$ cat config.mk
export PLATFORM = asap7
export DESIGN_NAME = mem_access_unit
export DESIGN_NICKNAME = d
export VERILOG_FILES = /design/src/rtl/mem_access_unit.sv
export SDC_FILE = /design/constraint.sdc
export NUM_CORES = 1
export LEC_CHECK = 0
export BUFFER_PORTS_ARGS = -buffer_cell BUFx2_ASAP7_75t_R
export CELL_PAD_IN_SITES_DETAIL_PLACEMENT = 2
export CELL_PAD_IN_SITES_GLOBAL_PLACEMENT = 2
export CORE_MARGIN = 1
export CORE_UTILIZATION = 34
export CORNER = WC
export CTS_BUF_LIST = BUFx16f_ASAP7_75t_R
export DETAILED_ROUTE_END_ITERATION = 16
export PLACE_DENSITY_LB_ADDON = 0.1
export SYNTH_ARGS = -nofsm -noshare
export SYNTH_HDL_FRONTEND = slang
export SYNTH_SLANG_ARGS = --single-unit
$ cat constraint.sdc
# times in ps, capacitances in fF
create_clock -name clk -period 616 [get_ports clk]
set_clock_uncertainty 15 [all_clocks]
set_input_delay 92.4 -clock clk [delete_from_list [all_inputs] [get_ports clk]]
set_output_delay 92.4 -clock clk [all_outputs]
set_load 3 [all_outputs]
$ cat src/rtl/mem_access_unit.sv
// mem_access_unit: single-outstanding load/store controller for a 64-bit data memory.
// 32-bit stores run as read-modify-write because the memory only writes whole words.
module mem_access_unit #(
  parameter int ADDR_W = 64,
  parameter int DATA_W = 64
) (
  input  logic              clk,
  input  logic              reset,
  input  logic              req_valid,
  output logic              req_ready,
  input  logic              req_we,
  input  logic              req_dw,
  input  logic              req_signed,
  input  logic [ADDR_W-1:0] req_addr,
  input  logic [63:0]       req_wdata,
  output logic              resp_valid,
  output logic [63:0]       resp_rdata,
  output logic              resp_err,
  output logic [ADDR_W-1:0] mem_a,
  output logic              mem_we,
  output logic [63:0]       mem_wd,
  input  logic [63:0]       mem_rd
);

  // The datapath is hard-wired for 64-bit memory words.
  generate
    if (DATA_W != 64) begin : g_bad_width
      $error("mem_access_unit: DATA_W must be 64");
    end
  endgenerate

  typedef enum logic [2:0] {
    IDLE, LD, ST64, RMW_RD, RMW_WR, ERR, RESP
  } state_t;

  state_t            state, state_nxt;
  logic              we_q, dw_q, sg_q, err_q;
  logic [ADDR_W-1:0] addr_q;
  logic [63:0]       wdata_q, word_q, rdata_q;
  logic              misaligned;
  logic              we_raw;
  logic [ADDR_W-1:0] aligned_a;

  assign misaligned = req_dw ? (req_addr[2:0] != 3'b000) : (req_addr[1:0] != 2'b00);
  assign aligned_a  = {addr_q[ADDR_W-1:3], 3'b000};

  assign req_ready  = (state == IDLE);
  assign resp_valid = (state == RESP);
  assign resp_err   = (state == RESP) && err_q;
  assign resp_rdata = rdata_q;
  // Reset must suppress any in-flight write, even in the cycle it is asserted.
  assign mem_we     = we_raw && !reset;

  // Next-state and memory-port decode.
  always_comb begin
    state_nxt = state;
    mem_a     = '0;
    mem_wd    = '0;
    we_raw    = 1'b0;
    case (state)
      IDLE: begin
        if (req_valid) begin
          if (misaligned)   state_nxt = ERR;
          else if (!req_we) state_nxt = LD;
          else if (req_dw)  state_nxt = ST64;
          else              state_nxt = RMW_RD;
        end
      end
      LD: begin
        // For 32-bit loads with addr[2]=1 the memory's shifted read path
        // already places the upper half of word n in mem_rd[31:0].
        mem_a     = addr_q;
        state_nxt = RESP;
      end
      ST64: begin
        mem_a     = addr_q;
        we_raw    = 1'b1;
        mem_wd    = wdata_q;
        state_nxt = RESP;
      end
      RMW_RD: begin
        mem_a     = aligned_a;
        state_nxt = RMW_WR;
      end
      RMW_WR: begin
        mem_a     = aligned_a;
        we_raw    = 1'b1;
        mem_wd    = addr_q[2] ? {wdata_q[31:0], word_q[31:0]}
                              : {word_q[63:32], wdata_q[31:0]};
        state_nxt = RESP;
      end
      ERR:     state_nxt = RESP;
      RESP:    state_nxt = IDLE;
      default: state_nxt = IDLE;
    endcase
  end

  // State register, request latch, RMW word buffer and response data.
  always_ff @(posedge clk) begin
    if (reset) begin
      state   <= IDLE;
      we_q    <= 1'b0;
      dw_q    <= 1'b0;
      sg_q    <= 1'b0;
      err_q   <= 1'b0;
      addr_q  <= '0;
      wdata_q <= '0;
      word_q  <= '0;
      rdata_q <= '0;
    end else begin
      state <= state_nxt;
      case (state)
        IDLE: if (req_valid) begin
          we_q    <= req_we;
          dw_q    <= req_dw;
          sg_q    <= req_signed;
          err_q   <= misaligned;
          addr_q  <= req_addr;
          wdata_q <= req_wdata;
        end
        LD:      rdata_q <= dw_q ? mem_rd
                                 : {{32{sg_q & mem_rd[31]}}, mem_rd[31:0]};
        RMW_RD:  word_q  <= mem_rd;
        ST64, RMW_WR, ERR: rdata_q <= '0;
        default: ;
      endcase
    end
  end

  // we_q is kept for debug visibility of the accepted request type.
  logic unused_ok;
  assign unused_ok = we_q;

endmodule

==> summary.txt, run 1 <==
Route
  – Vias: 13300
  – Final ANT Viol Nets: 0
  – Final routed DRC violation total: 0
  – Initial DRC count: 206
  – First-pass DRT Iterations: 4
  – Post-Route WL: 5500 µm
  – Wire per inst: 3.03 µm
  – Detailed-route vias per instance: 7.31

Clocking
  – CTS tree: built
  – # H-tree levels: 1
  – Skew-Pair Late Insertion Delay: 99 ps
  – TritonCTS Buffers: 18
  – CTS Sinks: 262
  – Clock transition at path regs: 20 ps
  – Post-CTS Hold Fix Bufs: 0
  – Max clock buf depth: 3
  – Clk root buf: BUFx16f

Setup path
  – Crit path kind: register to output pin
  – CP max stage cell: DFFHQNx2
  – CP Buf/Inv Count: 3
  – CP required: 509 ps
  – Worst path arrival time: 482 ps
  – Crit path launch type: register
  – Worst-path maximum fanout: 32
  – Cell family with most CP delay: buffers and inverters
  – Worst-path cell chain: INVx1, AO21x1, AND2x2, BUFx10, NOR2x1, BUFx2
  – CP endpoint kind: output pin
  – Crit path largest cell delay: 117 ps

STA
  – Crit path time final: 590 ps
  – Slew HR: 31.2%
  – RSZ-0062 raised after global routing: no
  – Worst Hold Slack: 13.4 ps
  – Final Max Tran Viols: 0
  – Final period utilization: 95.8%
  – Least-Margin Pin Slew: 220 ps
  – FMAX: 1.70 GHz
  – Final Hold Fails: 0
  – # setup viols final: 0

Global routing
  – First-pass GRT wire length: 7920 µm
  – Total GRT Usage: 9.77%
  – GRT Residual Overflow: 0
  – Number of global-route vias before repair: 12900
  – Largest net degree at the start of global routing: 92

Pwr
  – Clock power share: 29.8%
  – Switching share of total power: 30.6%
  – Lkg Pwr: 2.90 µW
  – Tot Pwr: 1070 µW
  – Worst vdd ir: 1700 µV
  – Combinational group share of total power: 25.2%
  – Internal power: 739 µW
  – Sw Pwr: 326 µW
  – Pwr Density: 5070 nW/µm²
  – Seq pwr share: 45.1%

Logic synthesis
  – Mapped Nets: 1687
  – Main synth FF type: DFFHQNx1
  – Synth top area share: 40.3%
  – Sequential fraction of the synthesis area: 40.3%
  – Cell taking the most area after synthesis: DFFHQNx1
  – Yosys Warn Count: 1
  – Asr flop ratio synth: 0%
  – Number of distinct library cells after synthesis: 25
  – Synth Area per Inst: 0.127 µm²
  – Synth area leaders: DFFHQNx1 40%, OA211x2 12%, BUFx2 11%, NAND2x1 9.0%, OAI22x1 7.4%
  – Post-Syn Area: 190 µm²
  – Post-Syn Instances: 1489
  – Seq cells post-synth: 262

Floorplan
  – Core Area: 554 µm²
  – Chip height: 25.6 µm
  – Cell Rows: 87
  – Die area: 657 µm²
  – Die X: 25.6 µm
  – Starting Density: 34.2%
  – I/O Pins: 394

Layout
  – Layout area overhead: 11.0%
  – Design area: 211 µm²
  – Share of cells above drive strength 1: 49.4%
  – # nets final: 1826
  – # diodes: 0
  – Fin cells: 1813

Placement
  – Inst Count DP: 1777
  – Dpl hpwl: 4080 µm
  – Placer Congestion: 0.550
  – Port Buf Inserts: 393
  – Area post-placement: 203 µm²

Run status
  – Outcome: completed

Run
  – Number of max-cap violations: 0

Min path
  – Min-delay worst type: input pin to register
## layout make-up
class,count,area (µm²)
Timing Repair Buffer,438,33.5
Multi-Input combinational cell,802,84.0
Tap cell,174,5.07
Clock inverter,12,0.700
Clock buffer,19,6.09
Fill cell,3272,344
Sequential cell,262,76.4
Inverter,106,4.75
## cells in the mapped netlist, types with 2 or more instances
cell / number
AND2x2: 66
BUFx3: 16
OR4x1: 2
NAND2x2: 2
DFFHQNx1: 262
OA211x2: 196
BUFx2: 296
OR3x1: 35
BUFx12f: 7
OA21x2: 64
NOR2x1: 64
OAI22x1: 96
INVx1: 104
OAI21x1: 32
OR2x2: 2
NAND2x1: 195
AND3x1: 4
AO21x1: 39
## worst paths after layout
| check | start | cells after the start | slack, ps | to |
|---|---|---|---|---|
| setup / recovery | state[2]$_SDFFE_PP0P_ | 6 | 26 | mem_a[13] |
| hold / removal | req_dw | 2 | 13 | state[0]$_SDFFE_PP0P_ |
| hold reg to reg | resp_rdata[52]$_SDFFE_PP0P_ | 1 | 62 | resp_rdata[52]$_SDFFE_PP0P_ |
| setup reg to reg | state[0]$_SDFFE_PP0P_ | 8 | 121 | wdata_q[44]$_SDFFE_PP0P_ |
## flip-flops by register name, summed over array words and instances (netlist names)
| name | flops |
|---|---|
| word_q | 64 |
| resp_rdata | 64 |
| dw_q | 1 |
| sg_q | 1 |
| err_q | 1 |
| wdata_q | 64 |
| state | 3 |
| addr_q | 64 |
## metal layers
metal | GRT usage [%] | wire [µm] | part of all wire [%] | vias up
M1 | - | - | - | 5096
M2 | 23.3 | 2360 | 43 | 7229
M3 | 16.7 | 2210 | 40 | 642
M4 | 3.74 | 451 | 8.2 | 285
M5 | 4.67 | 475 | 8.6 | 2
M6 | 0 | 0 | 0 | 0
M7 | 0 | 0 | 0 | -
## cells in the final DEF, fill, tap and decap left out, types with 2 or more instances in the layout
master    instances
DFFHQNx1        259
OR2x2             2
INVx1           103
BUFx16f          19
AO21x1           37
NAND2x2           2
OR3x1            35
NAND2x1         195
BUFx10            2
INVx2            11
OA21x2           64
OR4x1             2
AND2x2           65
DFFHQNx2          3
AO21x2            2
INVx3             3
OA211x2         196
BUFx6f           10
BUFx5             6
BUFx2           407
AND3x1            4
BUFx3            12
NOR2x1           64
OAI21x1          32
OAI22x1          96
## stage by stage
stage	TNS, ps	util, %	worst slack, ps
finish	0	38.0	26.1
global route	0	38.0	5.49
CTS	-111	37.9	-9.89
detailed placement	0	36.6	96.7
global placement	0	36.6	97.1
floorplan	0	-	96.7
## worst reg2reg max path, stage by stage, from the launching register on
cell,delay (ps)
DFFHQNx1,101
BUFx3,48
NAND2x2,21
OR2x6,42
INVx3,17
NAND2x2,45
BUFx6f,80
NAND2x1,53
OA211x2,60
## repair_timing
action | CTS | global route
setup buffers | 0 | 5
gates resized for setup | 6 | 10
setup endpoints to repair | 99 | 82
gates cloned | 0 | 0
pin swaps | 0 | 2
## cells by family after synthesis
group                     synth area share (%)
DFF                                       40.3
buffers and inverters                     15.5
AOI/OAI and AO/OA                         26.9
xor gates and xnor gates                0.0845
and+or+nand+nor                           17.2
## power groups by stage
stage | combinational [µW] | sequential (µW) | clock, µW
2_1_floorplan | 239 | 486 | 0
3_3_place_gp | 266 | 494 | 0
3_5_place_dp | 268 | 494 | 0
4_1_cts | 270 | 482 | 325
5_1_grt | 284 | 483 | 336
6_report | 269 | 481 | 318
Power figures use the tool's default switching activity.
==> inputs of run 2 (changes only) <==
Settings changed: CTS_BUF_LIST BUFx16f_ASAP7_75t_R to unset.
==> summary.txt, run 2 (same netlist as run 1, synthesis figures left out) <==
Layout
  – # nets final: 2003
  – Fin util: 40.5%
  – Commonest non-fill, non-tap cell in the layout: BUFx2
  – Share of cells above drive strength 1: 54.5%
  – # diodes: 0
  – Commonest non-fill, non-tap cells in the layout: 577 x BUFx2, 259 x DFFHQNx1, 196 x OA211x2, 195 x NAND2x1, 100 x INVx1
  – Fill cells: 3425
  – Layout area overhead: 18.3%

Floorplan
  – Chip height: 25.6 µm
  – Cell Rows: 87
  – Starting Density: 34.2%
  – Core Area: 554 µm²
  – Die area: 657 µm²
  – I/O Pins: 394
  – Die X: 25.6 µm

Placement
  – Placer Congestion: 0.550
  – Dpl hpwl: 4080 µm
  – Port Buf Inserts: 393

Setup path
  – R2r endpoint: wdata_q[45]$_SDFFE_PP0P_
  – R2r worst-path depth: 8
  – FF-to-FF setup slack: 125 ps
  – Crit path launch type: register
  – Worst path arrival time: 494 ps
  – CP endpoint kind: output pin
  – RR Startpoint: state[0]$_SDFFE_PP0P_
  – Crit path kind: register to output pin
  – Worst-path maximum fanout: 20
  – CP required: 509 ps

Global routing
  – Largest net degree at the start of global routing: 92
  – GRT Residual Overflow: 0
  – First-pass GRT wire length: 8170 µm
  – Number of global-route vias before repair: 13800
  – Total GRT Usage: 10.0%

Route
  – Final routed DRC violation total: 0
  – Post-Route WL: 5630 µm
  – Vias: 14100
  – Detailed-route vias per instance: 7.07
  – Initial DRC count: 208
  – Wire per inst: 2.83 µm
  – Final ANT Viol Nets: 0
  – First-pass DRT Iterations: 4

Min path
  – Hold-critical path depth: 2
  – Min-delay src: mem_rd[36]
  – Min-delay worst type: input pin to register
  – Worst Hold Path EP: word_q[36]$_SDFFE_PP0P_

Run
  – Number of max-cap violations: 0

Clocking
  – TritonCTS Buffers: 18
  – Max clock buf depth: 3
  – # H-tree levels: 1
  – Clk root buf: BUFx8
  – CTS Sinks: 262
  – CTS tree: built
  – Skew-Pair Late Insertion Delay: 124 ps
  – Clock transition at path regs: 23 ps

STA
  – Final period utilization: 97.6%
  – RSZ-0062 raised after global routing: yes
  – Final TNS setup: 0 ps
  – Crit path time final: 601 ps
  – Slew HR: 30.4%
  – Least-Margin Pin Slew: 223 ps
  – Final Hold Fails: 0
  – Final Max Tran Viols: 0
  – # setup viols final: 0
  – FMAX: 1.66 GHz

Run status
  – Outcome: completed

Pwr
  – Lkg Pwr: 3.10 µW
  – Worst vdd ir: 1590 µV
  – Pwr Density: 4910 nW/µm²
[run 2: how the worst max path moves through the flow]
stage | startpoint | endpoint | cells after the start
after detailed placement | addr_q[2]$_SDFFE_PP0P_ | mem_wd[21] | 5
final | state[2]$_SDFFE_PP0P_ | mem_wd[46] | 4
after global routing | state[0]$_SDFFE_PP0P_ | mem_wd[11] | 7
after CTS | state[0]$_SDFFE_PP0P_ | mem_wd[46] | 6
after floorplan | state[0]$_SDFFE_PP0P_ | mem_wd[10] | 7
after global placement | state[2]$_SDFFE_PP0P_ | mem_wd[46] | 4
[run 2: power by group]
part,switching [µW],internal [µW],leakage [µW]
logic,153,134,2.25
registers,31.9,448,0.692
clock network,146,186,0.152
[run 2: repair_timing]
item,in CTS,in global routing
hold buffers,148,27
setup buffers,4,3
hold endpoints to repair,147,27
endpoints found under the setup margin,124,114
resized for setup,12,27
pin swaps,0,1
[run 2: metal layers]
metal	up-vias	wire [µm]	global-route usage (%)
M7	-	0	0
M6	0	0	0
M5	2	352	3.45
M4	267	389	3.07
M3	678	2440	18.5
M2	7673	2450	24.1
M1	5450	-	-
[run 2: layout make-up]
type | count | area (µm²) | share of cell area (%)
Multi-Input combinational cell | 802 | 84.1 | 37.4
Inverter | 106 | 4.77 | 2.12
Timing Repair Buffer | 615 | 47.0 | 20.9
Clock inverter | 2 | 0.146 | 0.0649
Clock buffer | 29 | 7.09 | 3.15
Sequential cell | 262 | 76.4 | 34.0
Tap cell | 174 | 5.07 | 2.26
[run 2: critical path, stage by stage, from the launching register on]
cell	delay, ps
DFFHQNx2	118
OR3x1	70
BUFx5	68
OAI22x1	49
BUFx2	49
[run 2: through the flow]
step                instance area, µm²  instances  total power, µW  hold WS, ps  setup slack, ps
CTS                                222       1960             1110       0.0452             1.44
global route                       225       1990             1140       0.0177           -0.898
floorplan                          190       1489              724         59.3             96.7
global placement                   203       1777              760         61.4             97.1
detailed placement                 203       1777              762         61.8             96.7
finish                             225       1990             1100         6.94             15.0
==> inputs of run 3 (changes only) <==
Settings changed: CORE_UTILIZATION 34 to 31.
Clock period 616 ps to 490 ps, I/O delays scaled along.
==> summary.txt, run 3 (same netlist as run 1, synthesis figures left out) <==
STA
  – Final Max Tran Viols: 0
  – Crit path time final: 563 ps
  – FMAX: 1.77 GHz
  – Final period utilization: 115%
  – Final TNS setup: -7867 ps
  – Slew HR: 36.6%
  – Least-Margin Pin Slew: 203 ps
  – Final Hold Fails: 0
  – # setup viols final: 127
  – Worst Hold Slack: 7.90 ps
  – Final setup margin: -73.5 ps
  – RSZ-0062 raised after global routing: yes

Floorplan
  – Cell Rows: 91
  – I/O Pins: 394
  – Core Area: 606 µm²
  – Die X: 26.7 µm
  – Die area: 715 µm²
  – Starting Density: 31.3%
  – Chip height: 26.7 µm

Setup path
  – Worst-path maximum fanout: 7
  – CP required: 402 ps
  – Crit path launch type: register
  – R2r worst-path depth: 10
  – CP endpoint kind: output pin
  – Worst path arrival time: 475 ps
  – Crit path kind: register to output pin

Global routing
  – Largest net degree at the start of global routing: 69
  – First-pass GRT wire length: 8730 µm
  – Number of global-route vias before repair: 14400
  – GRT Residual Overflow: 0
  – Total GRT Usage: 9.90%

Placement
  – Port Buf Inserts: 393
  – Area post-placement: 205 µm²
  – Dpl hpwl: 4280 µm
  – Placer Congestion: 0.563
  – Dpl ws: 3.82 ps

Route
  – Vias: 14700
  – Wire per inst: 2.93 µm
  – Final ANT Viol Nets: 0
  – Post-Route WL: 6070 µm
  – Initial DRC count: 207
  – Detailed-route vias per instance: 7.09
  – First-pass DRT Iterations: 4
  – Final routed DRC violation total: 0

Run
  – Number of max-cap violations: 0

Pwr
  – Clock power share: 29.0%
  – Combinational group share of total power: 29.2%
  – Seq pwr share: 41.8%
  – Pwr Density: 6110 nW/µm²
  – Sw Pwr: 435 µW
  – Lkg Pwr: 3.40 µW
  – Switching share of total power: 30.2%
  – Worst vdd ir: 2180 µV
  – Internal power: 1000 µW

Min path
  – Hold-critical path depth: 3
  – Min-delay worst type: input pin to register

Clocking
  – Clk root buf: BUFx8
  – Clock transition at path regs: 24 ps
  – Skew-Pair Late Insertion Delay: 124 ps
  – # H-tree levels: 1
  – TritonCTS Buffers: 18
  – Max clock buf depth: 3
  – CTS Sinks: 262
  – CTS tree: built

Run status
  – Violations in the final reports: negative setup slack
  – Outcome: complete, but fails checks

Layout
  – # nets final: 2074
  – Share of cells above drive strength 1: 56.3%
  – Layout area overhead: 24.4%
  – # diodes: 0
  – Commonest non-fill, non-tap cell in the layout: BUFx2
  – Fin util: 38.9%
  – Design area: 236 µm²
  – Fill cells: 3670
  – Commonest non-fill, non-tap cells in the layout: 519 x BUFx2, 260 x DFFHQNx1, 196 x OA211x2, 194 x NAND2x1, 120 x BUFx3
## run 3: cell count changes in the layout (fill, tap and decap cells not counted), moves of 2 or more
cell / delta
BUFx3: +104
BUFx2: -58
BUFx12f: +15
BUFx6f: +15
BUFx4f: -3
INVx3: -3
OR2x2: -2
OR2x6: +2
## run 3: final timing paths
path	from	endpoint	slack, ps
worst max-delay path	state[0]$_SDFFE_PP0P_	mem_wd[6]	-73
worst min-delay path	req_addr[28]	addr_q[28]$_SDFFE_PP0P_	8
worst max register to register	state[0]$_SDFFE_PP0P_	wdata_q[43]$_SDFFE_PP0P_	12
worst min register to register	resp_rdata[49]$_SDFFE_PP0P_	resp_rdata[49]$_SDFFE_PP0P_	61
## run 3: repair_timing
action,4_1_cts,5_1_grt
endpoints found under the setup margin,131,153
setup buffers,13,9
cloned,9,0
hold endpoints to repair,254,12
pin swaps,39,13
resized for setup,201,21
hold buffers,197,12
## run 3: power groups by stage
stage,registers [µW],logic (µW),clock network (µW)
floorplan,610,300,0
global placement,619,343,0
detailed placement,620,345,0
CTS,604,421,427
global route,606,443,443
finish,603,421,419
## run 3: worst max-delay path, stage by stage, from the launching register on
cell and delay [ps]:
DFFHQNx1 96, BUFx3 46, NAND2x2 21, OR2x6 37, AND2x6 49, BUFx12f 36, OAI22x1 18, BUFx3 39
## run 3: cell type report
class	count	area [µm²]	share of cell area, %
multi-input combinational	802	84.4	35.7
sequential	262	76.4	32.4
timing repair buffer	686	57.9	24.5
clock buffer	31	7.10	3.01
tap	182	5.31	2.25
inverter	106	4.80	2.03
clock inverter	1	0.321	0.136
## run 3: layer usage
| layer | vias up | routed length, µm | global-route usage (%) |
|---|---|---|---|
| M7 | - | 0 | 0 |
| M6 | 0 | 0 | 0 |
| M5 | 0 | 321 | 2.96 |
| M4 | 270 | 432 | 3.05 |
| M3 | 676 | 2710 | 18.8 |
| M2 | 8130 | 2610 | 23.7 |
| M1 | 5593 | - | - |
## run 3: stage by stage
stage	cells	total power, µW
6_report	2070	1440
5_1_grt	2070	1490
4_1_cts	2052	1450
3_5_place_dp	1801	964
3_3_place_gp	1801	962
2_1_floorplan	1489	910
